$ cat src/rtl/mem_access_unit.sv
// Load/store initiator for the 1024 x 32 data RAM: byte/half/word access, read-modify-write sub-word stores.
// Optional build macro MAU_ALIGN_CHECK_EN rejects misaligned half/word requests with rsp_err.
module mem_access_unit #(
    parameter int ADDR_W = 12,
    parameter int DATA_W = 32
) (
    input  logic              clk,
    input  logic              rst,
    input  logic              req_valid,
    output logic              req_ready,
    input  logic              req_we,
    input  logic [1:0]        req_size,
    input  logic              req_unsigned,
    input  logic [ADDR_W-1:0] req_addr,
    input  logic [DATA_W-1:0] req_wdata,
    output logic              rsp_valid,
    input  logic              rsp_ready,
    output logic [DATA_W-1:0] rsp_rdata,
    output logic              rsp_err,
    output logic [ADDR_W-3:0] ram_addr,
    output logic [DATA_W-1:0] ram_wdata,
    output logic              ram_we,
    input  logic [DATA_W-1:0] ram_rdata
);

    localparam logic [1:0] SIZE_BYTE = 2'b00;
    localparam logic [1:0] SIZE_HALF = 2'b01;
    localparam logic [1:0] SIZE_WORD = 2'b10;
    localparam logic [1:0] SIZE_RSVD = 2'b11;

    typedef enum logic [1:0] {IDLE, ACCESS, MERGE, RESP} state_t;

    state_t            state, state_next;
    logic [ADDR_W-1:0] addr_q;
    logic [1:0]        size_q;
    logic              we_q;
    logic              uns_q;
    logic [DATA_W-1:0] wdata_q;
    logic [DATA_W-1:0] old_q;
    logic [DATA_W-1:0] rdata_q;
    logic              err_q;

    logic              req_bad;
    logic [7:0]        byte_lane;
    logic [15:0]       half_lane;
    logic [DATA_W-1:0] load_value;
    logic [DATA_W-1:0] merged;

    always_comb begin
        req_bad = (size_q == SIZE_RSVD);
`ifdef MAU_ALIGN_CHECK_EN
        if (size_q == SIZE_HALF && addr_q[0])
            req_bad = 1'b1;
        if (size_q == SIZE_WORD && addr_q[1:0] != 2'b00)
            req_bad = 1'b1;
`endif
    end

    // Without the alignment check the unused low address bits simply fall out of the lane select.
    always_comb begin
        byte_lane  = ram_rdata[{addr_q[1:0], 3'b000} +: 8];
        half_lane  = ram_rdata[{addr_q[1], 4'b0000} +: 16];
        load_value = ram_rdata;
        case (size_q)
            SIZE_BYTE: load_value = {{24{~uns_q & byte_lane[7]}}, byte_lane};
            SIZE_HALF: load_value = {{16{~uns_q & half_lane[15]}}, half_lane};
            default:   load_value = ram_rdata;
        endcase
    end

    always_comb begin
        merged = old_q;
        if (size_q == SIZE_BYTE)
            merged[{addr_q[1:0], 3'b000} +: 8] = wdata_q[7:0];
        else
            merged[{addr_q[1], 4'b0000} +: 16] = wdata_q[15:0];
    end

    // Write strobe depends only on the state register so a reset cycle never starts a new write.
    always_comb begin
        state_next = state;
        ram_we     = 1'b0;
        ram_wdata  = '0;
        case (state)
            IDLE: begin
                if (req_valid)
                    state_next = ACCESS;
            end
            ACCESS: begin
                if (req_bad || !we_q || size_q == SIZE_WORD)
                    state_next = RESP;
                else
                    state_next = MERGE;
                if (!req_bad && we_q && size_q == SIZE_WORD) begin
                    ram_we    = 1'b1;
                    ram_wdata = wdata_q;
                end
            end
            MERGE: begin
                ram_we     = 1'b1;
                ram_wdata  = merged;
                state_next = RESP;
            end
            RESP: begin
                if (rsp_ready)
                    state_next = IDLE;
            end
            default: state_next = IDLE;
        endcase
    end

    always_ff @(posedge clk) begin
        if (rst) begin
            state   <= IDLE;
            addr_q  <= '0;
            size_q  <= SIZE_BYTE;
            we_q    <= 1'b0;
            uns_q   <= 1'b0;
            wdata_q <= '0;
            old_q   <= '0;
            rdata_q <= '0;
            err_q   <= 1'b0;
        end else begin
            state <= state_next;
            case (state)
                IDLE: begin
                    if (req_valid) begin
                        addr_q  <= req_addr;
                        size_q  <= req_size;
                        we_q    <= req_we;
                        uns_q   <= req_unsigned;
                        wdata_q <= req_wdata;
                        rdata_q <= '0;
                        err_q   <= 1'b0;
                    end
                end
                ACCESS: begin
                    err_q <= req_bad;
                    if (!req_bad && !we_q)
                        rdata_q <= load_value;
                    if (!req_bad && we_q)
                        old_q <= ram_rdata;
                end
                default: ;
            endcase
        end
    end

    assign req_ready = (state == IDLE);
    assign rsp_valid = (state == RESP);
    assign rsp_rdata = rdata_q;
    assign rsp_err   = err_q;
    assign ram_addr  = addr_q[ADDR_W-1:2];

endmodule

$ cat config.mk
export PLATFORM = ihp-sg13g2
export DESIGN_NAME = mem_access_unit
export DESIGN_NICKNAME = d
export VERILOG_FILES = /design/src/rtl/mem_access_unit.sv
export SDC_FILE = /design/constraint.sdc
export NUM_CORES = 1
export LEC_CHECK = 0
export ABC_AREA = 1
export BUFFER_PORTS_ARGS = -buffer_cell sg13g2_buf_2
export CORE_ASPECT_RATIO = 2
export CORE_MARGIN = 20
export CORE_UTILIZATION = 57
export CTS_CLUSTER_SIZE = 6
export DETAILED_ROUTE_END_ITERATION = 10
export PLACE_DENSITY = 0.85
export REMOVE_ABC_BUFFERS = 1
export SETUP_SLACK_MARGIN = 0.15
export SLEW_MARGIN = 10
export SYNTH_ARGS = -nofsm -noshare
export SYNTH_HDL_FRONTEND = slang
export SYNTH_SLANG_ARGS = --single-unit
$ cat constraint.sdc
create_clock -name clk -period 1.8 [get_ports clk]
set_input_delay 0.36 -clock clk [delete_from_list [all_inputs] [get_ports clk]]
set_output_delay 0.36 -clock clk [all_outputs]
set_load 0.1 [all_outputs]
==> results of run 1 <==
-- power by group through the flow --
stage               Combinational (mW)  Sequential, mW  Clock, mW
floorplan                        0.565            3.97          0
global placement                  1.21            3.78          0
detailed placement                1.23            3.79          0
CTS                               1.30            3.77       3.72
global route                      1.45            3.78       3.89
finish                            1.36            3.77       3.76
-- cells by family (layout without fill, tap and decap cells) --
kind of cell           count (synthesis)  in the layout  share of synthesized area
AO/OA/AOI/OAI                        303            303                      0.256
buffers and inverters                165            451                      0.110
other                                  1            115                   0.000625
flip-flops                           115            115                      0.485
AND/OR/NAND/NOR                      203            203                      0.148
-- metrics by stage --
stage	hold slack [ns]	util	area, um2
2_1_floorplan	0.268	-	11700
3_3_place_gp	0.275	0.771	15200
3_5_place_dp	0.278	0.772	15200
4_1_cts	0.172	0.866	17100
5_1_grt	0.152	0.873	17200
6_report	0.188	0.873	17200
-- state kept, by name, summed over array words and instances (netlist names) --
signal	flops
rsp_err	1
rsp_rdata	32
old_q	32
wdata_q	32
uns_q	1
addr_q	12
state	2
size_q	2
we_q	1
-- cell type report --
class	instances	area, um2	share of cell area
clock buffer	49	1500	0.0874
clock inverter	13	70.8	0.00411
inverter	96	557	0.0324
multi-input combinational	506	4740	0.275
sequential	115	5640	0.328
tie	115	835	0.0485
timing repair buffer	293	3860	0.224
-- what timing repair did --
| item | CTS | global route |
|---|---|---|
| endpoints found under the setup margin | 33 | 42 |
| resized for setup | 38 | 9 |
| pin swaps | 18 | 9 |
| setup buffers | 21 | 8 |
| hold buffers | 0 | 0 |
-- worst paths after layout --
kind / end / slack, ns / cells past startpoint
setup / recovery: ram_wdata[0] / -0.17 / 9
hold / removal: rsp_rdata[18] / 0.19 / 2
setup reg to reg: rsp_rdata[9] / 0.29 / 12
hold reg to reg: addr_q[7] / 0.28 / 2
-- Yosys cell counts, drive strengths merged, types with 3 or more instances --
cell / number / area share
nand3: 33 / 0.026
a21oi: 132 / 0.12
inv: 96 / 0.047
buf: 69 / 0.063
a22oi: 24 / 0.022
dfrbpq: 115 / 0.49
nor3: 4 / 0.0037
o21ai: 138 / 0.11
a21o: 9 / 0.0098
nand2: 144 / 0.10
nor2: 17 / 0.013
nand2b: 3 / 0.0023
-- routing by layer --
metal | wire [um] | part of all wire | GRT usage | vias to the layer above
Metal1 | - | - | - | 3382
Metal2 | 17400 | 0.49 | 0.371 | 3339
Metal3 | 13100 | 0.37 | 0.171 | 599
Metal4 | 4650 | 0.13 | 0.0175 | 27
Metal5 | 144 | 0.0041 | 0 | -
==> impl_metrics.tcl, run 1 <==
set metrics [dict create \
    yosys_warnings 1 \
    drt_wl_total_um 35200 \
    clockBufferDepth 3 \
    port_buffers 161 \
    wl_per_cell_um 29.7 \
    ir_drop_uv 7500 \
    fp-row-count 52 \
    dpl_worst_slack_ns 0.00782 \
    syn_inst 787 \
    overflow 0 \
    drv_fanout 1 \
    final_cell_mix "145 x buf_2, 138 x o21ai_1, 115 x tiehi" \
    max-cap-violations 0 \
    io_pins 162 \
    cpPeakStageDelay_ns 0.34 \
    htree_num_levels 5 \
    n_antenna_cell 0 \
    max_freq_ghz 0.509 \
    drive_gt1_frac 0.292 \
    fill_cells 614 \
    min_period_over_period 1.09 \
    r2r-start "size_q[1]" \
    relSlewSlack 0.801 \
    syn-cell-area_mm2 0.0116 \
    pwr-share-comb 0.153 \
    start_kind "flip-flop" \
    p_leak_nw 348 \
    hold_path_class "input pin to flip-flop" \
    cts.reportedPaths.clkPinSlew_ns 0.02 \
    numClockSinks 115 \
    p_switching_mw 2.11 \
    synth_flop_cell "dfrbpq_1" \
    cts-buffers-inserted 49 \
    ys_seq_area_frac 0.485 \
    rsz0062_at_grt "yes" \
    grt_max_degree 17 \
    die_x_um 141 \
    syn-mean-instance-area_um2 14.8 \
    slowest_stage "o21ai_1" \
    drt-initial-drc-count 853 \
    sw_frac_of_total 0.238 \
    final_common_cell "buf_2" \
    grt_pass1_wl_um 49100 \
    first_pass_iters 5 \
    worst_path_dominant_cell_family "compound AO/OA/AOI/OAI gates" \
    yosysUniqueCellTypes 24 \
    clkLatencyLatePin_ns 0.36 \
    dp_cells 1096 \
    core_region_area_mm2 0.0197 \
    finalHoldViolations 0 \
    worstPathArrival_ns 1.61 \
    final_nets 1260 \
    postRouteAntennaNets 0 \
    fin_cells 1187 \
    worstPathCellList "nor2_2 > inv_4 > nor2_2 > nand3_1 > buf_4 > inv_4 > a21oi_2 > o21ai_1 > buf_16" \
    status "finished with violations" \
    grt_usage 0.133 \
    min_period_ns 1.97 \
    finalSetupViolCount 32 \
    gp_routability_congestion 0.547 \
    p_clk_frac 0.423 \
    drc 0 \
    fin_setup_tns_ns -3.74 \
    violations "max-fanout violations, negative setup slack" \
    grt_pass1_vias 6673 \
    viasPerCell 6.19 \
    worst_slack_ns -0.166 \
    vias 7347 \
    critPathLaunch "state[1]" \
    path_class "flip-flop to primary output" \
    fin_skew_ns 0.00647 \
    antenna_found_initial 0 \
    dp_hpwl_um 23500 \
    slew_violations 0 \
    p_per_area_mw_per_mm2 517 \
    path_buf_inv 4 \
    cp_max_fo 5 \
    start_util 0.589 \
    clockRootBuffer "buf_8" \
    die_y_um 242 \
    area_growth_pct 48.2 \
    tap_cells 0 \
    worst_ep_required_time_ns 1.44 \
    tightestPinTransition_ns 0.499 \
    hp-start "rst" \
    die-area_mm2 0.0341 \
    end_kind "primary output" \
    power_mw 8.89 \
    ys_ff_latch 115 \
    power_frac_seq 0.424 \
    intPower_mw 6.78 \
    cts_tree "done" \
]
No activity file was read; power rests on OpenSTA's default activity.
==> run 2: changes to the inputs <==
==> constraint.sdc (replaced) <==
create_clock -name clk -period 1.8 [get_ports clk]
set_input_delay 0.36 -clock clk [delete_from_list [all_inputs] [get_ports clk]]
set_output_delay 0.36 -clock clk [all_outputs]
set_load 0.01 [all_outputs]
==> impl_metrics.tcl, run 2 (synthesis gave the netlist of run 1 again) <==
set metrics [dict create \
    antenna_found_initial 0 \
    drt_wl_total_um 31700 \
    io_pins 162 \
    worst_path_dominant_cell_family "buffers and inverters" \
    relSlewSlack 0.821 \
    r2r-start "state[1]" \
    postRouteAntennaNets 0 \
    final_cell_mix "185 x buf_2, 138 x o21ai_1, 115 x tiehi" \
    fin_util 0.826 \
    core_region_area_mm2 0.0197 \
    cts.reportedPaths.clkPinSlew_ns 0.03 \
    area_growth_pct 40.3 \
    cts_hold_buf 0 \
    design_area_mm2 0.0163 \
    hp-start "rst" \
    hold_path_class "input pin to flip-flop" \
    fill_cells 767 \
    worst_ep_required_time_ns 2.03 \
    r2r_cells 20 \
    vias 7081 \
    final_nets 1276 \
    first_pass_iters 4 \
    critPathMostFrequentCell "buf_1" \
    cpPeakStageDelay_ns 0.20 \
    intPower_mw 6.74 \
    dp_hpwl_um 22600 \
    clkLatencyLatePin_ns 0.37 \
    whs_ns 0.168 \
    min_period_ns 1.91 \
    cp.depth 20 \
    worst_slack_ns -0.110 \
    slowest_stage "dfrbpq_2" \
    grt_usage 0.122 \
    htree_num_levels 5 \
    gp_routability_congestion 0.553 \
    dpl_cell_area_mm2 0.0139 \
    status "finished with violations" \
    seq_area_mm2 0.00564 \
    tightestPinTransition_ns 0.449 \
    viasPerCell 5.89 \
    final_common_cell "buf_2" \
    min_period_over_period 1.06 \
    p_switching_mw 1.75 \
    sw_frac_of_total 0.206 \
    clockBufferDepth 3 \
    fin_setup_tns_ns -2.91 \
    cts_tree "done" \
    slew_violations 0 \
    tap_cells 0 \
    finalSetupViolCount 59 \
    worstPathArrival_ns 2.14 \
    start_kind "flip-flop" \
    max-cap-violations 0 \
    pwr-share-comb 0.121 \
    multi_input_area_mm2 0.00477 \
    die_x_um 141 \
    drive_gt1_frac 0.298 \
    violations "max-fanout violations, negative setup slack" \
    fp-row-count 52 \
    worstReg2RegEnd "rsp_rdata[28]" \
    rsz0062_at_grt "yes" \
    path_class "flip-flop to flip-flop" \
    p_clk_frac 0.435 \
    cp_max_fo 7 \
    die_y_um 242 \
    grt_pass1_wl_um 45300 \
    wl_per_cell_um 26.4 \
    finalHoldViolations 0 \
    whs_endpoint "rsp_rdata[20]" \
    max_freq_ghz 0.524 \
    ir_drop_uv 9390 \
    clockRootBuffer "buf_8" \
    n_antenna_cell 0 \
    drv_fanout 1 \
    numClockSinks 115 \
    path_buf_inv 16 \
    worstPathCellList "nor2_2 > inv_4 > buf_1 > buf_2 > buf_2 > buf_1 > buf_2 > buf_1 > buf_1 > buf_1 > buf_2 > buf_2 > buf_1 > buf_1 > buf_2 > nor2_2 > buf_8 > buf_1 > nand2_2 > a21oi_2" \
    end_kind "flip-flop" \
    reg2reg_slack_ns -0.11 \
    power_frac_seq 0.444 \
    cts-buffers-inserted 49 \
    grt_max_degree 17 \
    drt-initial-drc-count 681 \
    die-area_mm2 0.0341 \
    fin_skew_ns 0.00945 \
    grt_pass1_vias 6406 \
    p_leak_nw 348 \
    holdPathStages 2 \
    port_buffers 161 \
    overflow 0 \
    drc 0 \
    p_per_area_mw_per_mm2 521 \
    start_util 0.589 \
]
run 2: layer usage:
layer | up-vias | GRT usage | wire, um
Metal1 | 3421 | - | -
Metal5 | - | 0 | 20
Metal2 | 3187 | 0.337 | 16100
Metal3 | 465 | 0.166 | 12600
Metal4 | 8 | 0.00904 | 2960
run 2: through the flow:
step / cells / total power, mW / setup WS, ns
global placement: 1086 / 4.61 / 0.252
global route: 1203 / 8.73 / -0.197
finish: 1203 / 8.49 / -0.110
detailed placement: 1086 / 4.63 / 0.206
floorplan: 832 / 4.26 / -0.384
CTS: 1186 / 8.37 / 0.00894
run 2: repair_timing:
action                                  CTS  global route
endpoints found under the setup margin   33            66
setup buffers                            38            17
resized for setup                        40            42
pin swaps                                11             9
run 2: worst register-to-register path: stages, from the launching register on:
cell	delay [ns]
dfrbpq_2	0.20
nor2_2	0.11
inv_4	0.04
buf_1	0.07
buf_2	0.08
buf_2	0.07
buf_1	0.07
buf_2	0.08
buf_1	0.06
buf_1	0.07
buf_1	0.07
buf_2	0.08
buf_2	0.07
buf_1	0.07
buf_1	0.07
buf_2	0.08
nor2_2	0.13
buf_8	0.14
buf_1	0.09
nand2_2	0.06
a21oi_2	0.07
run 2: cell type report:
type / count / area share
Sequential cell: 115 / 0.346
Multi-Input combinational cell: 506 / 0.293
Timing Repair Buffer: 309 / 0.179
Clock inverter: 13 / 0.00434
Tie cell: 115 / 0.0512
Clock buffer: 49 / 0.0923
Inverter: 96 / 0.0342
run 2: worst max path at each step:
stage,slack (ns),start,to
after floorplan,-0.38,state[0],addr_q[0]
after global placement,0.25,state[0],ram_wdata[22]
after detailed placement,0.21,state[0],ram_wdata[17]
after CTS,0.009,state[0],rsp_rdata[30]
after global routing,-0.20,state[1],rsp_rdata[28]
final,-0.11,state[1],rsp_rdata[28]
run 2: power by group through the flow:
stage	clock, mW	sequential, mW	combinational [mW]
2_1_floorplan	0	3.79	0.472
3_3_place_gp	0	3.78	0.826
3_5_place_dp	0	3.79	0.842
4_1_cts	3.69	3.76	0.912
5_1_grt	3.84	3.78	1.12
6_report	3.69	3.77	1.03
==> run 3: changes to the inputs <==
--- a/config.mk
+++ b/config.mk
@@ -6,7 +6,7 @@
 export NUM_CORES = 1
 export LEC_CHECK = 0
 export ABC_AREA = 1
-export BUFFER_PORTS_ARGS = -buffer_cell sg13g2_buf_2
+export BUFFER_PORTS_ARGS = -buffer_cell sg13g2_buf_1
 export CORE_ASPECT_RATIO = 2
 export CORE_MARGIN = 20
 export CORE_UTILIZATION = 57
==> impl_metrics.tcl, run 3 (synthesis gave the netlist of run 1 again) <==
set metrics [dict create \
    relSlewSlack 0.808 \
    wl_metal4_um 4190 \
    cts_tree "done" \
    htree_num_levels 5 \
    status "finished with violations" \
    start_util 0.589 \
    r2r-start "state[0]" \
    path_buf_inv 5 \
    min_period_ns 1.84 \
    area_growth_pct 42.1 \
    worstPathCellList "inv_4 > nand2_2 > buf_4 > inv_4 > nor2_2 > a21o_2 > buf_8 > nand2_2 > o21ai_1 > buf_2" \
    clkLatencyLatePin_ns 0.37 \
    drv_fanout 1 \
    cts_hold_buf 0 \
    hp-start "req_wdata[3]" \
    tap_cells 0 \
    grt_pass1_wl_um 46900 \
    port_buffers 161 \
    wl_metal2_um 17100 \
    grt_pass1_vias 6591 \
    hold_path_class "input pin to flip-flop" \
    fp-row-count 52 \
    final_cell_mix "221 x buf_1, 138 x o21ai_1, 115 x tiehi" \
    worstPathArrival_ns 1.48 \
    drt-initial-drc-count 771 \
    worst_ep_required_time_ns 1.44 \
    min_period_over_period 1.02 \
    power_mw 8.60 \
    tightestPinTransition_ns 0.481 \
    die_x_um 141 \
    vias 7504 \
    first_pass_iters 5 \
    numClockSinks 115 \
    path_class "flip-flop to primary output" \
    worst_path_dominant_cell_family "buffers and inverters" \
    p_leak_nw 355 \
    cp_max_fo 6 \
    fin_skew_ns 0.0104 \
    start_kind "flip-flop" \
    drt_wl_total_um 34100 \
    worst_slack_ns -0.0429 \
    final_common_cell "buf_1" \
    gp_routability_congestion 0.552 \
    finalSetupViolCount 8 \
    design_area_mm2 0.0165 \
    cts-buffers-inserted 49 \
    postRouteAntennaNets 0 \
    cpPeakStageDelay_ns 0.22 \
    clockRootBuffer "buf_8" \
    dp_cells 1080 \
    p_per_area_mw_per_mm2 521 \
    dp_hpwl_um 23000 \
    viasPerCell 6.22 \
    whs_ns 0.194 \
    final_nets 1279 \
    overflow 0 \
    fin_cells 1206 \
    n_antenna_cell 0 \
    antenna_found_initial 0 \
    die_y_um 242 \
    max-cap-violations 0 \
    drc 0 \
    max_freq_ghz 0.543 \
    die-area_mm2 0.0341 \
    grt_usage 0.126 \
    fin_util 0.837 \
    end_kind "primary output" \
    dpl_cell_area_mm2 0.0136 \
    critPathLaunch "size_q[1]" \
    slowest_stage "dfrbpq_2" \
    drive_gt1_frac 0.222 \
    grt_max_degree 17 \
    core_region_area_mm2 0.0197 \
    clockBufferDepth 3 \
    slew_violations 0 \
    wl_metal3_um 12800 \
    wl_per_cell_um 28.3 \
    finalHoldViolations 0 \
    ir_drop_uv 10200 \
    cts.reportedPaths.clkPinSlew_ns 0.03 \
    rsz0062_at_grt "yes" \
    violations "max-fanout violations, negative setup slack" \
    io_pins 162 \
]
[run 3: cell count changes in the layout (fill, tap and decap cells not counted), sizes merged]
cell	change
buf	+3
[run 3: per-stage QoR]
stage	setup TNS, ns	setup slack, ns
after floorplan	-26.59	-0.384
after global placement	0	0.189
after detailed placement	0	0.171
after CTS	0	0.0186
after global routing	-1.83	-0.106
final	-0.180	-0.0429
[run 3: final timing paths]
path | endpoint | slack [ns] | cells past startpoint
max | ram_wdata[13] | -0.04 | 10
max reg2reg | rsp_rdata[14] | 0.03 | 21
min | wdata_q[3] | 0.19 | 3
min reg2reg | addr_q[8] | 0.28 | 2
[run 3: power by group]
part / internal (mW) / switching (mW) / total [mW]
Combinational: 0.422 / 0.684 / 1.11
Clock: 2.65 / 1.07 / 3.72
Sequential: 3.70 / 0.0723 / 3.77
[run 3: area by class of cell]
cell class | count | area [um2]
sequential | 115 | 5640
timing repair buffer | 312 | 3030
clock buffer | 49 | 1500
clock inverter | 13 | 70.8
fill | 679 | 3210
multi-input combinational | 506 | 4850
tie | 115 | 835
inverter | 96 | 568
[run 3: worst min-delay path: cells and delay by family]
family                 cells  cell delay, ns
buffers and inverters      1            0.05
AOI/OAI and AO/OA          2            0.12
[run 3: timing repair]
action                     in CTS  in global routing
gates cloned                    0                  0
pin swaps                      14                 28
setup buffers                  36                 28
gates resized for setup        72                 96
setup endpoints to repair      33                 92
[run 3: routing by layer]
metal / vias to the layer above / part of all wire / GRT usage
Metal1: 3428 / - / -
Metal2: 3440 / 0.50 / 0.352
Metal3: 616 / 0.38 / 0.169
Metal4: 20 / 0.12 / 0.00726
Metal5: - / 0.0022 / 0
